$ cat src/rtl/i2c_target_byte_mac_pkg.sv
// i2c_target_pkg: FSM encoding, ACK/NACK levels and bit-counter helpers for the I2C byte target.
package i2c_target_pkg;
   localparam int CNT_W = 4;
   localparam logic ACK = 1'b0;
   localparam logic NACK = 1'b1;
   typedef enum logic [2:0] {
      S_IDLE, S_ADDR, S_ADDR_ACK, S_RX_BYTE, S_RX_ACK, S_TX_LOAD, S_TX_BYTE, S_TX_ACK
   } state_t;
   function automatic logic [CNT_W-1:0] cnt_inc(input logic [CNT_W-1:0] c);
      return &c ? c : c + 1'b1;
   endfunction
endpackage

$ cat src/rtl/i2c_target_byte_mac_input_sync.sv
// i2c_input_sync: multi-flop synchronizer with rise/fall detect on the two oldest stages.
module i2c_input_sync #(
   parameter int STAGES = 3
) (
   input  logic clk,
   input  logic rst,
   input  logic d_i,
   output logic q_o,
   output logic rise_o,
   output logic fall_o
);
   logic [STAGES-1:0] sync_q, sync_d;
   always_comb sync_d = {sync_q[STAGES-2:0], d_i};
   always_ff @(posedge clk or posedge rst) begin
      if (rst) sync_q <= '1;
      else sync_q <= sync_d;
   end
   assign q_o    = sync_q[STAGES-2];
   assign rise_o = sync_q[STAGES-2] & ~sync_q[STAGES-1];
   assign fall_o = ~sync_q[STAGES-2] & sync_q[STAGES-1];
endmodule

$ cat src/rtl/i2c_target_byte_mac.sv
// i2c_target_byte_mac: I2C target byte engine with address match, RX/TX byte handshakes and clock stretching.
module i2c_target_byte_mac
   import i2c_target_pkg::*;
#(
   parameter logic [6:0] I2C_ADDR     = 7'h42,
   parameter int         SYNC_STAGES  = 3,
   parameter bit         STRETCH_EN   = 1'b1,
   parameter logic [7:0] TX_IDLE_BYTE = 8'hFF
) (
   input  logic       clk,
   input  logic       rst,
   input  logic       i2c_scl_i,
   input  logic       i2c_sda_i,
   output logic       i2c_scl_oe,
   output logic       i2c_sda_oe,
   output logic [7:0] rx_data_o,
   output logic       rx_valid_o,
   input  logic       rx_ready_i,
   input  logic [7:0] tx_data_i,
   input  logic       tx_valid_i,
   output logic       tx_ready_o,
   output logic       bus_start_o,
   output logic       bus_stop_o,
   output logic       addr_match_o,
   output logic       rw_o
);
   logic scl, scl_rise, scl_fall, sda, sda_rise, sda_fall;
   logic start, stop, tx_take;
   logic [7:0] byte_in;
   state_t state_q, state_d;
   logic [CNT_W-1:0] cnt_q, cnt_d;
   logic [7:0] shift_q, shift_d, rx_data_q, rx_data_d;
   logic rx_valid_q, rx_valid_d, sda_oe_q, sda_oe_d, scl_oe_q, scl_oe_d;
   logic match_q, match_d, rw_q, rw_d, start_q, stop_q;

   i2c_input_sync #(.STAGES(SYNC_STAGES)) u_scl_sync (
      .clk(clk), .rst(rst), .d_i(i2c_scl_i), .q_o(scl), .rise_o(scl_rise), .fall_o(scl_fall)
   );
   i2c_input_sync #(.STAGES(SYNC_STAGES)) u_sda_sync (
      .clk(clk), .rst(rst), .d_i(i2c_sda_i), .q_o(sda), .rise_o(sda_rise), .fall_o(sda_fall)
   );

   assign start   = sda_fall & scl;
   assign stop    = sda_rise & scl;
   assign byte_in = {shift_q[6:0], sda};
   assign tx_take = (state_q == S_TX_LOAD) & tx_valid_i & ~start & ~stop;

   always_comb begin
      state_d    = state_q;
      cnt_d      = cnt_q;
      shift_d    = shift_q;
      rx_data_d  = rx_data_q;
      rx_valid_d = 1'b0;
      sda_oe_d   = sda_oe_q;
      scl_oe_d   = scl_oe_q;
      match_d    = match_q;
      rw_d       = rw_q;
      case (state_q)
         S_ADDR: if (scl_rise) begin
            shift_d = byte_in;
            cnt_d   = cnt_inc(cnt_q);
            if (cnt_q == CNT_W'(7)) begin
               cnt_d   = '0;
               match_d = byte_in[7:1] == I2C_ADDR;
               rw_d    = match_d & byte_in[0];
               state_d = match_d ? S_ADDR_ACK : S_IDLE;
            end
         end
         S_ADDR_ACK: if (scl_fall) begin
            sda_oe_d = ~sda_oe_q;
            if (sda_oe_q) state_d = rw_q ? S_TX_LOAD : S_RX_BYTE;
         end
         S_RX_BYTE: if (scl_rise) begin
            shift_d = byte_in;
            cnt_d   = cnt_inc(cnt_q);
            if (cnt_q == CNT_W'(7)) begin
               cnt_d      = '0;
               rx_data_d  = byte_in;
               rx_valid_d = 1'b1;
               state_d    = S_RX_ACK;
            end
         end
         S_RX_ACK: if (scl_fall) begin
            if (sda_oe_q) begin
               sda_oe_d = 1'b0;
               state_d  = S_RX_BYTE;
            end else if (rx_ready_i) sda_oe_d = 1'b1;
            else state_d = S_IDLE;
         end
         S_TX_LOAD: begin
            if (tx_valid_i) begin
               shift_d  = tx_data_i;
               sda_oe_d = ~tx_data_i[7];
               scl_oe_d = 1'b0;
               cnt_d    = CNT_W'(1);
               state_d  = S_TX_BYTE;
            end else if (STRETCH_EN) scl_oe_d = 1'b1;
            else begin
               shift_d  = TX_IDLE_BYTE;
               sda_oe_d = ~TX_IDLE_BYTE[7];
               cnt_d    = CNT_W'(1);
               state_d  = S_TX_BYTE;
            end
         end
         S_TX_BYTE: if (scl_fall) begin
            if (cnt_q == CNT_W'(8)) begin
               sda_oe_d = 1'b0;
               cnt_d    = '0;
               state_d  = S_TX_ACK;
            end else begin
               sda_oe_d = ~shift_q[6];
               shift_d  = {shift_q[6:0], 1'b0};
               cnt_d    = cnt_inc(cnt_q);
            end
         end
         S_TX_ACK: begin
            // cnt marks that the controller acknowledged on the 9th rise
            if (scl_rise) begin
               if (sda == ACK) cnt_d = CNT_W'(1);
               else state_d = S_IDLE;
            end else if (scl_fall && cnt_q != '0) begin
               cnt_d   = '0;
               state_d = S_TX_LOAD;
            end
         end
         default: ;
      endcase
      if (start) begin
         state_d  = S_ADDR;
         cnt_d    = '0;
         shift_d  = '0;
         sda_oe_d = 1'b0;
         scl_oe_d = 1'b0;
         match_d  = 1'b0;
         rw_d     = 1'b0;
      end else if (stop) begin
         state_d = S_IDLE;
         cnt_d   = '0;
      end
      if (state_d == S_IDLE) begin
         sda_oe_d = 1'b0;
         scl_oe_d = 1'b0;
         match_d  = 1'b0;
         rw_d     = 1'b0;
      end
   end

   always_ff @(posedge clk or posedge rst) begin
      if (rst) begin
         state_q    <= S_IDLE;
         cnt_q      <= '0;
         shift_q    <= '0;
         rx_data_q  <= '0;
         rx_valid_q <= 1'b0;
         sda_oe_q   <= 1'b0;
         scl_oe_q   <= 1'b0;
         match_q    <= 1'b0;
         rw_q       <= 1'b0;
         start_q    <= 1'b0;
         stop_q     <= 1'b0;
      end else begin
         state_q    <= state_d;
         cnt_q      <= cnt_d;
         shift_q    <= shift_d;
         rx_data_q  <= rx_data_d;
         rx_valid_q <= rx_valid_d;
         sda_oe_q   <= sda_oe_d;
         scl_oe_q   <= scl_oe_d;
         match_q    <= match_d;
         rw_q       <= rw_d;
         start_q    <= start;
         stop_q     <= stop;
      end
   end

   // a bus condition seen during a stretch lets go of SCL without waiting for the register
   assign i2c_scl_oe   = scl_oe_q & ~start & ~stop;
   assign i2c_sda_oe   = sda_oe_q;
   assign rx_data_o    = rx_data_q;
   assign rx_valid_o   = rx_valid_q;
   assign tx_ready_o   = tx_take;
   assign bus_start_o  = start_q;
   assign bus_stop_o   = stop_q;
   assign addr_match_o = match_q;
   assign rw_o         = rw_q;
endmodule
$ cat config.mk
export PLATFORM = ihp-sg13g2
export DESIGN_NAME = i2c_target_byte_mac
export DESIGN_NICKNAME = d
export VERILOG_FILES = /design/src/rtl/i2c_target_byte_mac_pkg.sv /design/src/rtl/i2c_target_byte_mac_input_sync.sv /design/src/rtl/i2c_target_byte_mac.sv
export SDC_FILE = /design/constraint.sdc
export NUM_CORES = 1
export LEC_CHECK = 0
export BUFFER_PORTS_ARGS = -buffer_cell sg13g2_buf_2
export CAP_MARGIN = 5
export CORE_MARGIN = 24
export CORE_UTILIZATION = 55
export DETAILED_ROUTE_END_ITERATION = 10
export PLACE_DENSITY_LB_ADDON = 0.15
export SETUP_SLACK_MARGIN = 0.05
export SLEW_MARGIN = 20
export SYNTH_ARGS = -nofsm -noshare
export SYNTH_HDL_FRONTEND = slang
export SYNTH_SLANG_ARGS = --single-unit
$ cat constraint.sdc
create_clock -name clk -period 1.54 [get_ports clk]
set_clock_uncertainty 0.05 [all_clocks]
set_input_delay 0.077 -clock clk [delete_from_list [all_inputs] [get_ports clk]]
set_output_delay 0.077 -clock clk [all_outputs]
set_load 0.1 [all_outputs]
==> summary.txt, run 1 <==
Status
  • Status: complete, no violations

Place
  • PortBufs: 29
  • Dpl cell area: approximately 3800 sq um
  • Post-place setup slack: -0.00844 ns
  • Post-DP HPWL: approximately 5300 um
  • Routability cong.: around 0.51

GRT
  • Global-route wire length before repair: 11400 um
  • Total grt overflow: 0
  • Initial antenna violation count: 0
  • Largest net degree at the start of global routing: 9
  • Number of global-route vias before repair: 1746
  • Global Route Usage Sum: around 6.4%

Finish
  • Number of diodes: 0
  • Fillers: ~300
  • Final-stage net count: ~280
  • Most frequent cells in the layout: 36 x buf_2, 34 x dfrbpq_1, 20 x mux2_1, 20 x buf_1, 17 x inv_1
  • Area occupied by registers: 1720 sq um
  • Final Cell Area: roughly 4200 sq um
  • Area occupied by multi-input gates: around 1600 sq um
  • Most common cell after layout, fill and taps aside: buf_2
  • P&R area growth vs syn: 18.5%
  • Layout cell share with drive strength beyond 1: between 20% and 30%

Yosys
  • Avg Synthesized Cell Area: around 17 sq um
  • Ranking of synthesized cells by area: dfrbpq_1 49%, mux2_1 10%, a21oi_1 3.9%
  • Yosys warnings: 1
  • Synth Register Bits: 35
  • Area of the mapped netlist: 3510 sq um
  • Main flop type after synthesis: dfrbpq_1
  • Leading area contributor after synthesis: dfrbpq_1
  • Syn Nets: 218
  • Unique cell type count in the Yosys netlist: 30
  • Synthesized instance count: about 200
  • Sequential share of the synthesized area: 48.9%
  • Synth top area share: roughly 50%

STA
  • RSZ-0062 raised after global routing: true
  • Tcrit/Tclk final: 90.4%
  • Endpoints failing setup: 0
  • Worst Tran Pin Value: about 0.27 ns
  • Final Hold Vio Count: 0
  • Min Clock Period, post-route: between 1 and 1.5 ns
  • WHS: roughly 0.048 ns
  • FMAX: approximately 720 MHz
  • Pins over their slew limit: 0
  • Setup tns final: 0 ns
  • Worst setup margin: approximately 0.15 ns
  • Slew margin rel.: 89.3%
  • Max-fanout violation count: 0

Worst setup path
  • Crit path capture type: register
  • Arrival time at the worst endpoint: 1.44 ns
  • Worst Path Required: ~1.6 ns
  • Max FO, Critical Path: 8
  • Crit path launch type: register
  • Worst Setup Path Type: register to register

Drt
  • DRT Pass-1 Iters: 4
  • # DRC: 0
  • Number of DRC markers in iteration 0: 248
  • DR vias: ~1800
  • Final wirelength: between 7000 and 8000 um
  • Post-DRT Antenna Nets: 0
  • Vias per cell: between 6 and 7
  • Wire per inst: 26.4 um

Min path
  • Hold/Removal Path Class: input pin to register

Floorplanning
  • Well Taps: 0
  • DIE WIDTH: 128 um
  • Die ar.: approximately 16000 sq um
  • Height of the chip: approximately 130 um
  • Initial Util: 58.2%
  • Core area: 6020 sq um
  • I/O pin total: 30
  • Row cnt: 20

Clocking
  • CTS buffer count: 9
  • CTS tree: built
  • CTS Root Cell: buf_4
  • Max clock buf depth: 2
  • Worst skew pair latency: between 0.2 and 0.25 ns
  • H-tree Lvls: 3
  • Reg clk slew, reported paths: about 0.040 ns
  • Clk sink count: 35

Run
  • Number of max-cap violations: 0

Pwr
  • Total chip power: around 2.3 mW
  • Leak Pwr: between 100 and 150 nW
  • Worst IR Drop VDD: 3.64 mV
  • Power Dens Cells: roughly 550 nW/um^2
cell usage after synthesis, types with 5 or more instances:
master	number
a21oi_1	15
mux2_1	20
a22oi_1	5
o21ai_1	11
dfrbpq_1	35
nand2_1	14
nand2b_1	11
nor2_1	11
a221oi_1	9
inv_1	12
nor3_1	6
nand3_1	6
nor2b_1	12
and2_1	5
worst paths after layout:
path                                                start                        endpoint  slack, ns  cells past startpoint
max                                  state_q[2]$_DFF_PP0_        addr_match_o$_DFFE_PP0P_       0.15                      9
min                                            tx_valid_i            scl_oe_q$_DFFE_PP0P_       0.05                      4
max reg2reg                          state_q[2]$_DFF_PP0_        addr_match_o$_DFFE_PP0P_       0.15                      9
min reg2reg                u_scl_sync.sync_q[0]$_DFF_PP1_  u_scl_sync.sync_q[1]$_DFF_PP1_       0.15                      0
max in group asynchronous                             rst            rx_valid_o$_DFF_PP0_       0.85                      4
min in group asynchronous                             rst                rw_o$_DFFE_PP0P_       0.17                      2
power by group:
part           internal, mW  switching (mW)
logic                 0.205           0.163
registers              1.38          0.0775
clock network         0.224           0.222
total                  1.80           0.462
cells by family after synthesis:
group                  share of synthesized area (%)
muxes                                           10.4
AOI/OAI and AO/OA                               13.9
and+or+nand+nor                                 22.1
buffers and inverters                           4.76
DFF                                             48.9
critical path, cell delays in order (launching register included):
cell      delay, ns
dfrbpq_2       0.23
buf_2          0.12
nand3b_1       0.06
buf_1          0.12
o21ai_1        0.09
a221oi_1       0.14
nand4_1        0.13
buf_2          0.12
a22oi_1        0.13
nor3_1         0.07
final cells by class:
type / instances / share of cell area [%]
inverters: 14 / 1.92
flip-flops and latches: 35 / 41.3
repair buffers: 61 / 13.4
multi-input cells: 149 / 39.6
clock buffers: 9 / 3.14
clock inverters: 5 / 0.655
sequential cells by signal, summed over array words and instances, names as in the netlist, 3 cells and up:
signal             cells
rx_data_o              8
shift_q                7
cnt_q                  4
state_q                3
u_scl_sync.sync_q      3
u_sda_sync.sync_q      3
metrics by stage:
stage,std cells,utilization (%)
after global placement,246,63.6
after global routing,273,69.0
after CTS,266,67.3
after detailed placement,246,63.6
after floorplan,204,-
final,273,69.0
what timing repair did:
item	4_1_cts	5_1_grt
hold buffers	2	0
setup endpoints to repair	6	15
gates resized for setup	1	9
pin swaps	1	6
endpoints found under the hold margin	2	0
setup buffers	4	7
layer usage:
| metal | vias up | track usage, % | wire, um |
|---|---|---|---|
| Metal5 | - | 0 | 0 |
| Metal4 | 0 | 0.201 | 389 |
| Metal3 | 87 | 9.09 | 2960 |
| Metal2 | 802 | 17.2 | 3860 |
| Metal1 | 889 | - | - |
Note: power is estimated with default switching activity, not from simulation.
==> inputs of run 2 (changes only) <==
--- a/config.mk
+++ b/config.mk
@@ -9,6 +9,8 @@
 export CAP_MARGIN = 5
 export CORE_MARGIN = 24
 export CORE_UTILIZATION = 55
+export CTS_BUF_LIST = sg13g2_buf_16
+export CTS_CLUSTER_DIAMETER = 200
 export DETAILED_ROUTE_END_ITERATION = 10
 export PLACE_DENSITY_LB_ADDON = 0.15
 export SETUP_SLACK_MARGIN = 0.05
==> summary.txt, run 2 (same netlist as run 1, synthesis figures left out) <==
Worst setup path
  • Crit path capture type: register (unchanged)
  • Worst r2r dst: scl_oe_q$_DFFE_PP0P_ (was addr_match_o$_DFFE_PP0P_)
  • Worst R2R Setup Slack: 0.11 ns (was 0.15 ns)
  • Max FO, Critical Path: 8 (unchanged)
  • Crit path launch type: register (unchanged)
  • Arrival time at the worst endpoint: 1.41 ns (was 1.44 ns)
  • Worst Path Required: 1.52 ns (was 1.58 ns)
  • Worst Setup Path Type: register to register (unchanged)
  • Length in cells of the worst reg-to-reg path: 7 (was 9)
  • R2r startpoint: u_scl_sync.sync_q[1]$_DFF_PP1_ (was state_q[2]$_DFF_PP0_)

Drt
  • DRT Pass-1 Iters: 4 (unchanged)
  • Wire per inst: 26.5 um (was 26.4 um)
  • Final wirelength: 7210 um (about the same)
  • Post-DRT Antenna Nets: 0 (unchanged)
  • DR vias: 1789 (was 1778)
  • Vias per cell: 6.58 (was 6.51)
  • Number of DRC markers in iteration 0: 235 (was 248)
  • # DRC: 0 (unchanged)

Clocking
  • Max clock buf depth: 2 (unchanged)
  • Clk sink count: 35 (unchanged)
  • CTS buffer count: 9 (unchanged)
  • Reg clk slew, reported paths: 0.02 ns (was 0.04 ns)
  • Worst skew pair latency: 0.16 ns (was 0.23 ns)
  • H-tree Lvls: 3 (unchanged)
  • CTS tree: built (unchanged)
  • CTS Root Cell: buf_16 (was buf_4)

Min path
  • Cell count of the worst hold path: 4 (unchanged)
  • Hold/Removal Path Class: input pin to register (unchanged)
  • Hold_sp: tx_valid_i (unchanged)
  • Worst Hold End: scl_oe_q$_DFFE_PP0P_ (unchanged)

Pwr
  • Clk network pwr share: 39.1% (was 19.6%)
  • Switching Fraction: 18.7% (was 20.4%)
  • Power Dens Cells: 682 nW/um^2 (was 546 nW/um^2)
  • Worst IR Drop VDD: 6.99 mV (was 3.64 mV)
  • Flop pwr share: 48.7% (was 64.1%)
  • Int Power: 2.44 mW (was 1.80 mW)
  • NetSw: 563 uW (was 462 uW)
  • Leak Pwr: 136 nW (was 142 nW)
  • Comb pwr share: 12.3% (was 16.2%)

Run
  • Number of max-cap violations: 0 (unchanged)

Finish
  • Fillers: 261 (was 293)
  • Final-stage net count: 283 (was 284)
  • Number of diodes: 0 (unchanged)
  • Layout cell share with drive strength beyond 1: 21.7% (was 22.3%)
  • Max FFs per register: 8 (unchanged)
  • Most frequent cells in the layout: 34 x dfrbpq_1, 34 x buf_2, 22 x buf_1, 20 x mux2_1, 16 x inv_1 (was 36 x buf_2, 34 x dfrbpq_1, 20 x mux2_1, 20 x buf_1, 17 x inv_1)
  • Non-filler cells, final: 272 (was 273)
  • P&R area growth vs syn: 25.7% (was 18.5%)

GRT
  • Initial antenna violation count: 0 (unchanged)
  • Global-route wire length before repair: 11400 um (about the same)
  • Number of global-route vias before repair: 1776 (was 1746)
  • Total grt overflow: 0 (unchanged)
  • Largest net degree at the start of global routing: 9 (unchanged)
  • Global Route Usage Sum: 6.39% (was 6.36%)

Floorplanning
  • Core area: 6020 sq um (unchanged)
  • Row cnt: 20 (unchanged)
  • Die ar.: 16300 sq um (unchanged)
  • Height of the chip: 128 um (unchanged)
  • I/O pin total: 30 (unchanged)
  • DIE WIDTH: 128 um (unchanged)
  • Initial Util: 58.2% (unchanged)
  • Well Taps: 0 (unchanged)

Place
  • Routability cong.: 0.507 (unchanged)
  • Post-DP HPWL: 5330 um (unchanged)
  • DP Cell Count: 246 (unchanged)
  • PortBufs: 29 (unchanged)

STA
  • FMAX: 699 MHz (was 718 MHz)
  • Max-fanout violation count: 0 (unchanged)
  • Worst Tran Pin Value: 0.259 ns (was 0.269 ns)
  • Slew margin rel.: 89.7% (was 89.3%)
  • RSZ-0062 raised after global routing: true (unchanged)
  • Setup tns final: 0 ns (unchanged)
  • Pins over their slew limit: 0 (unchanged)
  • Tcrit/Tclk final: 92.9% (was 90.4%)
  • Min Clock Period, post-route: 1.43 ns (was 1.39 ns)
  • Final Hold Vio Count: 0 (unchanged)
  • Endpoints failing setup: 0 (unchanged)

Status
  • Status: complete, no violations (unchanged)
[run 2: power groups by stage]
stage / logic, mW / clock network (mW) / registers [mW]
finish: 0.369 / 1.17 / 1.46
global route: 0.402 / 1.23 / 1.48
CTS: 0.360 / 1.19 / 1.46
detailed placement: 0.348 / 0 / 1.47
global placement: 0.338 / 0 / 1.46
floorplan: 0.286 / 0 / 1.45
[run 2: worst max-delay path by stage]
stage | start | end | slack (ns)
floorplan | i2c_sda_oe$_DFFE_PP0P_ | addr_match_o$_DFFE_PP0P_ | 0.09
global placement | state_q[1]$_DFF_PP0_ | addr_match_o$_DFFE_PP0P_ | 0.13
detailed placement | state_q[1]$_DFF_PP0_ | cnt_q[2]$_DFFE_PP0P_ | -0.008
CTS | state_q[2]$_DFF_PP0_ | tx_ready_o | 0.07
global route | u_scl_sync.sync_q[1]$_DFF_PP1_ | scl_oe_q$_DFFE_PP0P_ | -0.002
finish | u_scl_sync.sync_q[1]$_DFF_PP1_ | scl_oe_q$_DFFE_PP0P_ | 0.11
[run 2: timing repair]
item                                    in CTS  in global routing
endpoints found under the hold margin        2                  0
setup buffers                                3                  7
hold buffers                                 2                  0
pin swaps                                    0                  5
endpoints found under the setup margin       1                 15
resized for setup                            0                 10
[run 2: area by class of cell]
cell class / count / area [sq um] / share of cell area (%)
Sequential cell: 35 / 1720 / 38.9
Inverter: 14 / 81.6 / 1.85
Multi-Input combinational cell: 149 / 1640 / 37.3
Timing Repair Buffer: 60 / 530 / 12.0
Clock buffer: 9 / 408 / 9.26
Clock inverter: 5 / 27.2 / 0.618
[run 2: through the flow]
| stage | hold WS [ns] | cell area, sq um | power, mW | utilization [%] | setup WS [ns] |
|---|---|---|---|---|---|
| 2_1_floorplan | 0.0778 | 3510 | 1.73 | - | 0.0872 |
| 3_3_place_gp | 0.136 | 3830 | 1.80 | 63.6 | 0.126 |
| 3_5_place_dp | 0.138 | 3830 | 1.82 | 63.6 | -0.00844 |
| 4_1_cts | 0.112 | 4320 | 3.01 | 71.7 | 0.0687 |
| 5_1_grt | 0.142 | 4410 | 3.11 | 73.2 | -0.00199 |
| 6_report | 0.120 | 4410 | 3.01 | 73.2 | 0.110 |
[run 2: layer usage]
metal / share of wire [%] / vias up / wire length [um] / global-route usage, %
Metal5: 0 / - / 0 / 0
Metal4: 7.1 / 0 / 515 / 0.403
Metal3: 40 / 98 / 2890 / 9.31
Metal2: 53 / 805 / 3810 / 16.8
Metal1: - / 886 / - / -
[run 2: critical path: stages (launching register included)]
cell,delay [ns]
dfrbpq_1,0.25
nand2b_2,0.12
buf_1,0.11
and2_1,0.08
a221oi_1,0.22
nand4_1,0.23
a22oi_1,0.18
nor3_1,0.07
==> inputs of run 3 (changes only) <==
--- a/config.mk
+++ b/config.mk
@@ -9,11 +9,11 @@
 export CAP_MARGIN = 5
 export CORE_MARGIN = 24
 export CORE_UTILIZATION = 55
-export CTS_BUF_LIST = sg13g2_buf_16
+export CTS_BUF_LIST = sg13g2_buf_2 sg13g2_buf_4 sg13g2_buf_8
 export CTS_CLUSTER_DIAMETER = 200
 export DETAILED_ROUTE_END_ITERATION = 10
 export PLACE_DENSITY_LB_ADDON = 0.15
-export SETUP_SLACK_MARGIN = 0.05
+export SETUP_SLACK_MARGIN = 0.4
 export SLEW_MARGIN = 20
 export SYNTH_ARGS = -nofsm -noshare
 export SYNTH_HDL_FRONTEND = slang
==> summary.txt, run 3 (same netlist as run 1, synthesis figures left out) <==
Pwr
  • Comb pwr share: 19.4% (was 12.3%)
  • Power Dens Cells: 506 nW/um^2 (was 682 nW/um^2)
  • NetSw: 517 uW (was 563 uW)
  • Leak Pwr: 116 nW (was 136 nW)
  • Total chip power: 2.40 mW (was 3.01 mW)
  • Worst IR Drop VDD: 6.54 mV (was 6.99 mV)
  • Clk network pwr share: 20.0% (was 39.1%)
  • Flop pwr share: 60.7% (was 48.7%)
  • Int Power: 1.89 mW (was 2.44 mW)
  • Switching Fraction: 21.5% (was 18.7%)

GRT
  • Global-route wire length before repair: 12400 um (was 11400 um)
  • Number of global-route vias before repair: 1914 (was 1776)
  • Largest net degree at the start of global routing: 9 (unchanged)
  • Initial antenna violation count: 0 (unchanged)
  • Total grt overflow: 0 (unchanged)
  • Global Route Usage Sum: 6.88% (was 6.39%)

Worst setup path
  • Worst R2R Setup Slack: 0.11 ns (about the same)
  • Worst r2r dst: i2c_sda_oe$_DFFE_PP0P_ (was scl_oe_q$_DFFE_PP0P_)
  • Worst Path Required: 1.58 ns (was 1.52 ns)
  • CP startpoint: u_scl_sync.sync_q[2]$_DFF_PP1_ (was u_scl_sync.sync_q[1]$_DFF_PP1_)
  • Critical Path Max Stage Delay: 0.24 ns (was 0.25 ns)
  • Slowest-stage cell, CP: nand4_1 (was dfrbpq_1)
  • Max FO, Critical Path: 7 (was 8)
  • R2r startpoint: u_scl_sync.sync_q[2]$_DFF_PP1_ (was u_scl_sync.sync_q[1]$_DFF_PP1_)
  • Crit path capture type: register (unchanged)
  • Worst Setup Path Type: register to register (unchanged)
  • Critical-path cell list: nand2b_2 > a21o_1 > a221oi_1 > nand4_1 > buf_1 > o21ai_1 > nand2_1 (was nand2b_2 > buf_1 > and2_1 > a221oi_1 > nand4_1 > a22oi_1 > nor3_1)
  • CP endpoint: i2c_sda_oe$_DFFE_PP0P_ (was scl_oe_q$_DFFE_PP0P_)
  • Crit path launch type: register (unchanged)
  • Arrival time at the worst endpoint: 1.47 ns (was 1.41 ns)
  • Length in cells of the worst reg-to-reg path: 7 (unchanged)

Floorplanning
  • I/O pin total: 30 (unchanged)
  • Core area: 6020 sq um (unchanged)
  • Initial Util: 58.2% (unchanged)
  • Die ar.: 16300 sq um (unchanged)
  • Well Taps: 0 (unchanged)
  • Row cnt: 20 (unchanged)
  • DIE WIDTH: 128 um (unchanged)
  • Height of the chip: 128 um (unchanged)

Run
  • Number of max-cap violations: 0 (unchanged)

Drt
  • Vias per cell: 6.71 (was 6.58)
  • Number of DRC markers in iteration 0: 361 (was 235)
  • DR vias: 2162 (was 1789)
  • DRT Pass-1 Iters: 4 (unchanged)
  • Wire length on Metal3: 3450 um (was 2890 um)
  • Final wirelength: 9000 um (was 7210 um)
  • Wire per inst: 28.0 um (was 26.5 um)
  • Uppermost layer routed: Metal5 (was Metal4)
  • # DRC: 0 (unchanged)
  • Post-DRT Antenna Nets: 0 (unchanged)
  • Metal2 Wirelength: 4320 um (was 3810 um)
  • Metal4 wire len: 1150 um (was 515 um)

STA
  • Slew margin rel.: 90.5% (was 89.7%)
  • Tcrit/Tclk final: 92.7% (was 92.9%)
  • Worst setup margin: 0.112 ns (was 0.110 ns)
  • Endpoints failing setup: 0 (unchanged)
  • Min Clock Period, post-route: 1.43 ns (about the same)
  • Setup tns final: 0 ns (unchanged)
  • RSZ-0062 raised after global routing: true (unchanged)
  • FMAX: 700 MHz (was 699 MHz)
  • Worst Tran Pin Value: 0.238 ns (was 0.259 ns)
  • Final Hold Vio Count: 0 (unchanged)
  • Max-fanout violation count: 0 (unchanged)
  • Pins over their slew limit: 0 (unchanged)
  • WHS: 0.0801 ns (was 0.120 ns)

Finish
  • Final Core Density: 78.9% (was 73.2%)
  • Layout cell share with drive strength beyond 1: 31.1% (was 21.7%)
  • Non-filler cells, final: 322 (was 272)
  • Number of diodes: 0 (unchanged)
  • P&R area growth vs syn: 35.6% (was 25.7%)
  • Final Cell Area: 4750 sq um (was 4410 sq um)
  • Most frequent cells in the layout: 60 x buf_1, 38 x buf_2, 23 x dfrbpq_1, 20 x mux2_1, 14 x inv_1 (was 34 x dfrbpq_1, 34 x buf_2, 22 x buf_1, 20 x mux2_1, 16 x inv_1)
  • Final-stage net count: 331 (was 283)
  • Most common cell after layout, fill and taps aside: buf_1
  • Max FFs per register: 8 (unchanged)

Clocking
  • CTS buffer count: 9 (unchanged)
  • Max clock buf depth: 2 (unchanged)
  • Reg clk slew, reported paths: 0.04 ns (was 0.02 ns)
  • CTS tree: built (unchanged)
  • Clk sink count: 35 (unchanged)
  • CTS Root Cell: buf_4 (was buf_16)
  • H-tree Lvls: 3 (unchanged)
  • Worst skew pair latency: 0.22 ns (was 0.16 ns)

Min path
  • Cell count of the worst hold path: 4 (unchanged)
  • Hold/Removal Path Class: input pin to register (unchanged)

Status
  • Status: complete, no violations (unchanged)

Place
  • PortBufs: 29 (unchanged)
  • Post-place setup slack: 0.0560 ns (was -0.00844 ns)
  • DP Cell Count: 249 (was 246)
  • Post-DP HPWL: 5430 um (was 5330 um)
  • Routability cong.: 0.524 (was 0.507)
  • Dpl cell area: 3850 sq um (was 3830 sq um)
run 3: cell count changes in the layout (fill, tap and decap cells not counted), moves of 4 or more:
cell      previous run  this run
nor3_1               5         1
nor2_1              11         6
buf_1               22        60
buf_4                2        10
nor3_2               3         7
buf_8                0         9
nor2_2               1         6
dfrbpq_2             1        12
dfrbpq_1            34        23
buf_2               34        38
buf_16               9         0
run 3: metal layers:
metal	vias up	GRT usage, %
Metal1	982	-
Metal3	204	10.1
Metal5	-	0
Metal2	968	18.0
Metal4	8	0.403
run 3: power groups by stage:
stage,sequential [mW],clock [mW],combinational [mW]
2_1_floorplan,1.45,0,0.286
3_3_place_gp,1.46,0,0.343
3_5_place_dp,1.47,0,0.353
4_1_cts,1.45,0.483,0.398
5_1_grt,1.47,0.528,0.501
6_report,1.46,0.481,0.466
run 3: worst max-delay path, delay by kind of cell (launching register included):
family | cells | cell delay, ns
and+or+nand+nor | 3 | 0.49
AOI/OAI and AO/OA | 3 | 0.46
DFF | 1 | 0.19
buffers and inverters | 1 | 0.12
run 3: layout make-up:
type | instances | area [sq um]
timing repair buffer | 108 | 1020
inverter | 14 | 88.9
sequential | 35 | 1740
clock buffer | 11 | 149
clock inverter | 5 | 27.2
multi-input combinational | 149 | 1730
fill | 237 | 1270
run 3: worst min-delay path by stage:
| stage | start | to | slack (ns) |
|---|---|---|---|
| 6_report | tx_valid_i | scl_oe_q$_DFFE_PP0P_ | 0.08 |
| 5_1_grt | rst | state_q[0]$_DFF_PP0_ | 0.07 |
| 4_1_cts | tx_valid_i | scl_oe_q$_DFFE_PP0P_ | 0.06 |
| 3_5_place_dp | i2c_scl_i | u_scl_sync.sync_q[0]$_DFF_PP1_ | 0.14 |
| 3_3_place_gp | u_scl_sync.sync_q[0]$_DFF_PP1_ | u_scl_sync.sync_q[1]$_DFF_PP1_ | 0.14 |
| 2_1_floorplan | i2c_scl_i | u_scl_sync.sync_q[0]$_DFF_PP1_ | 0.08 |
run 3: timing repair:
action                                  in CTS  in global routing
gates resized for setup                     23                 32
setup buffers                               26                 29
endpoints found under the setup margin      28                 28
pin swaps                                   14                 21
hold endpoints to repair                     2                  0
hold buffers                                 2                  0
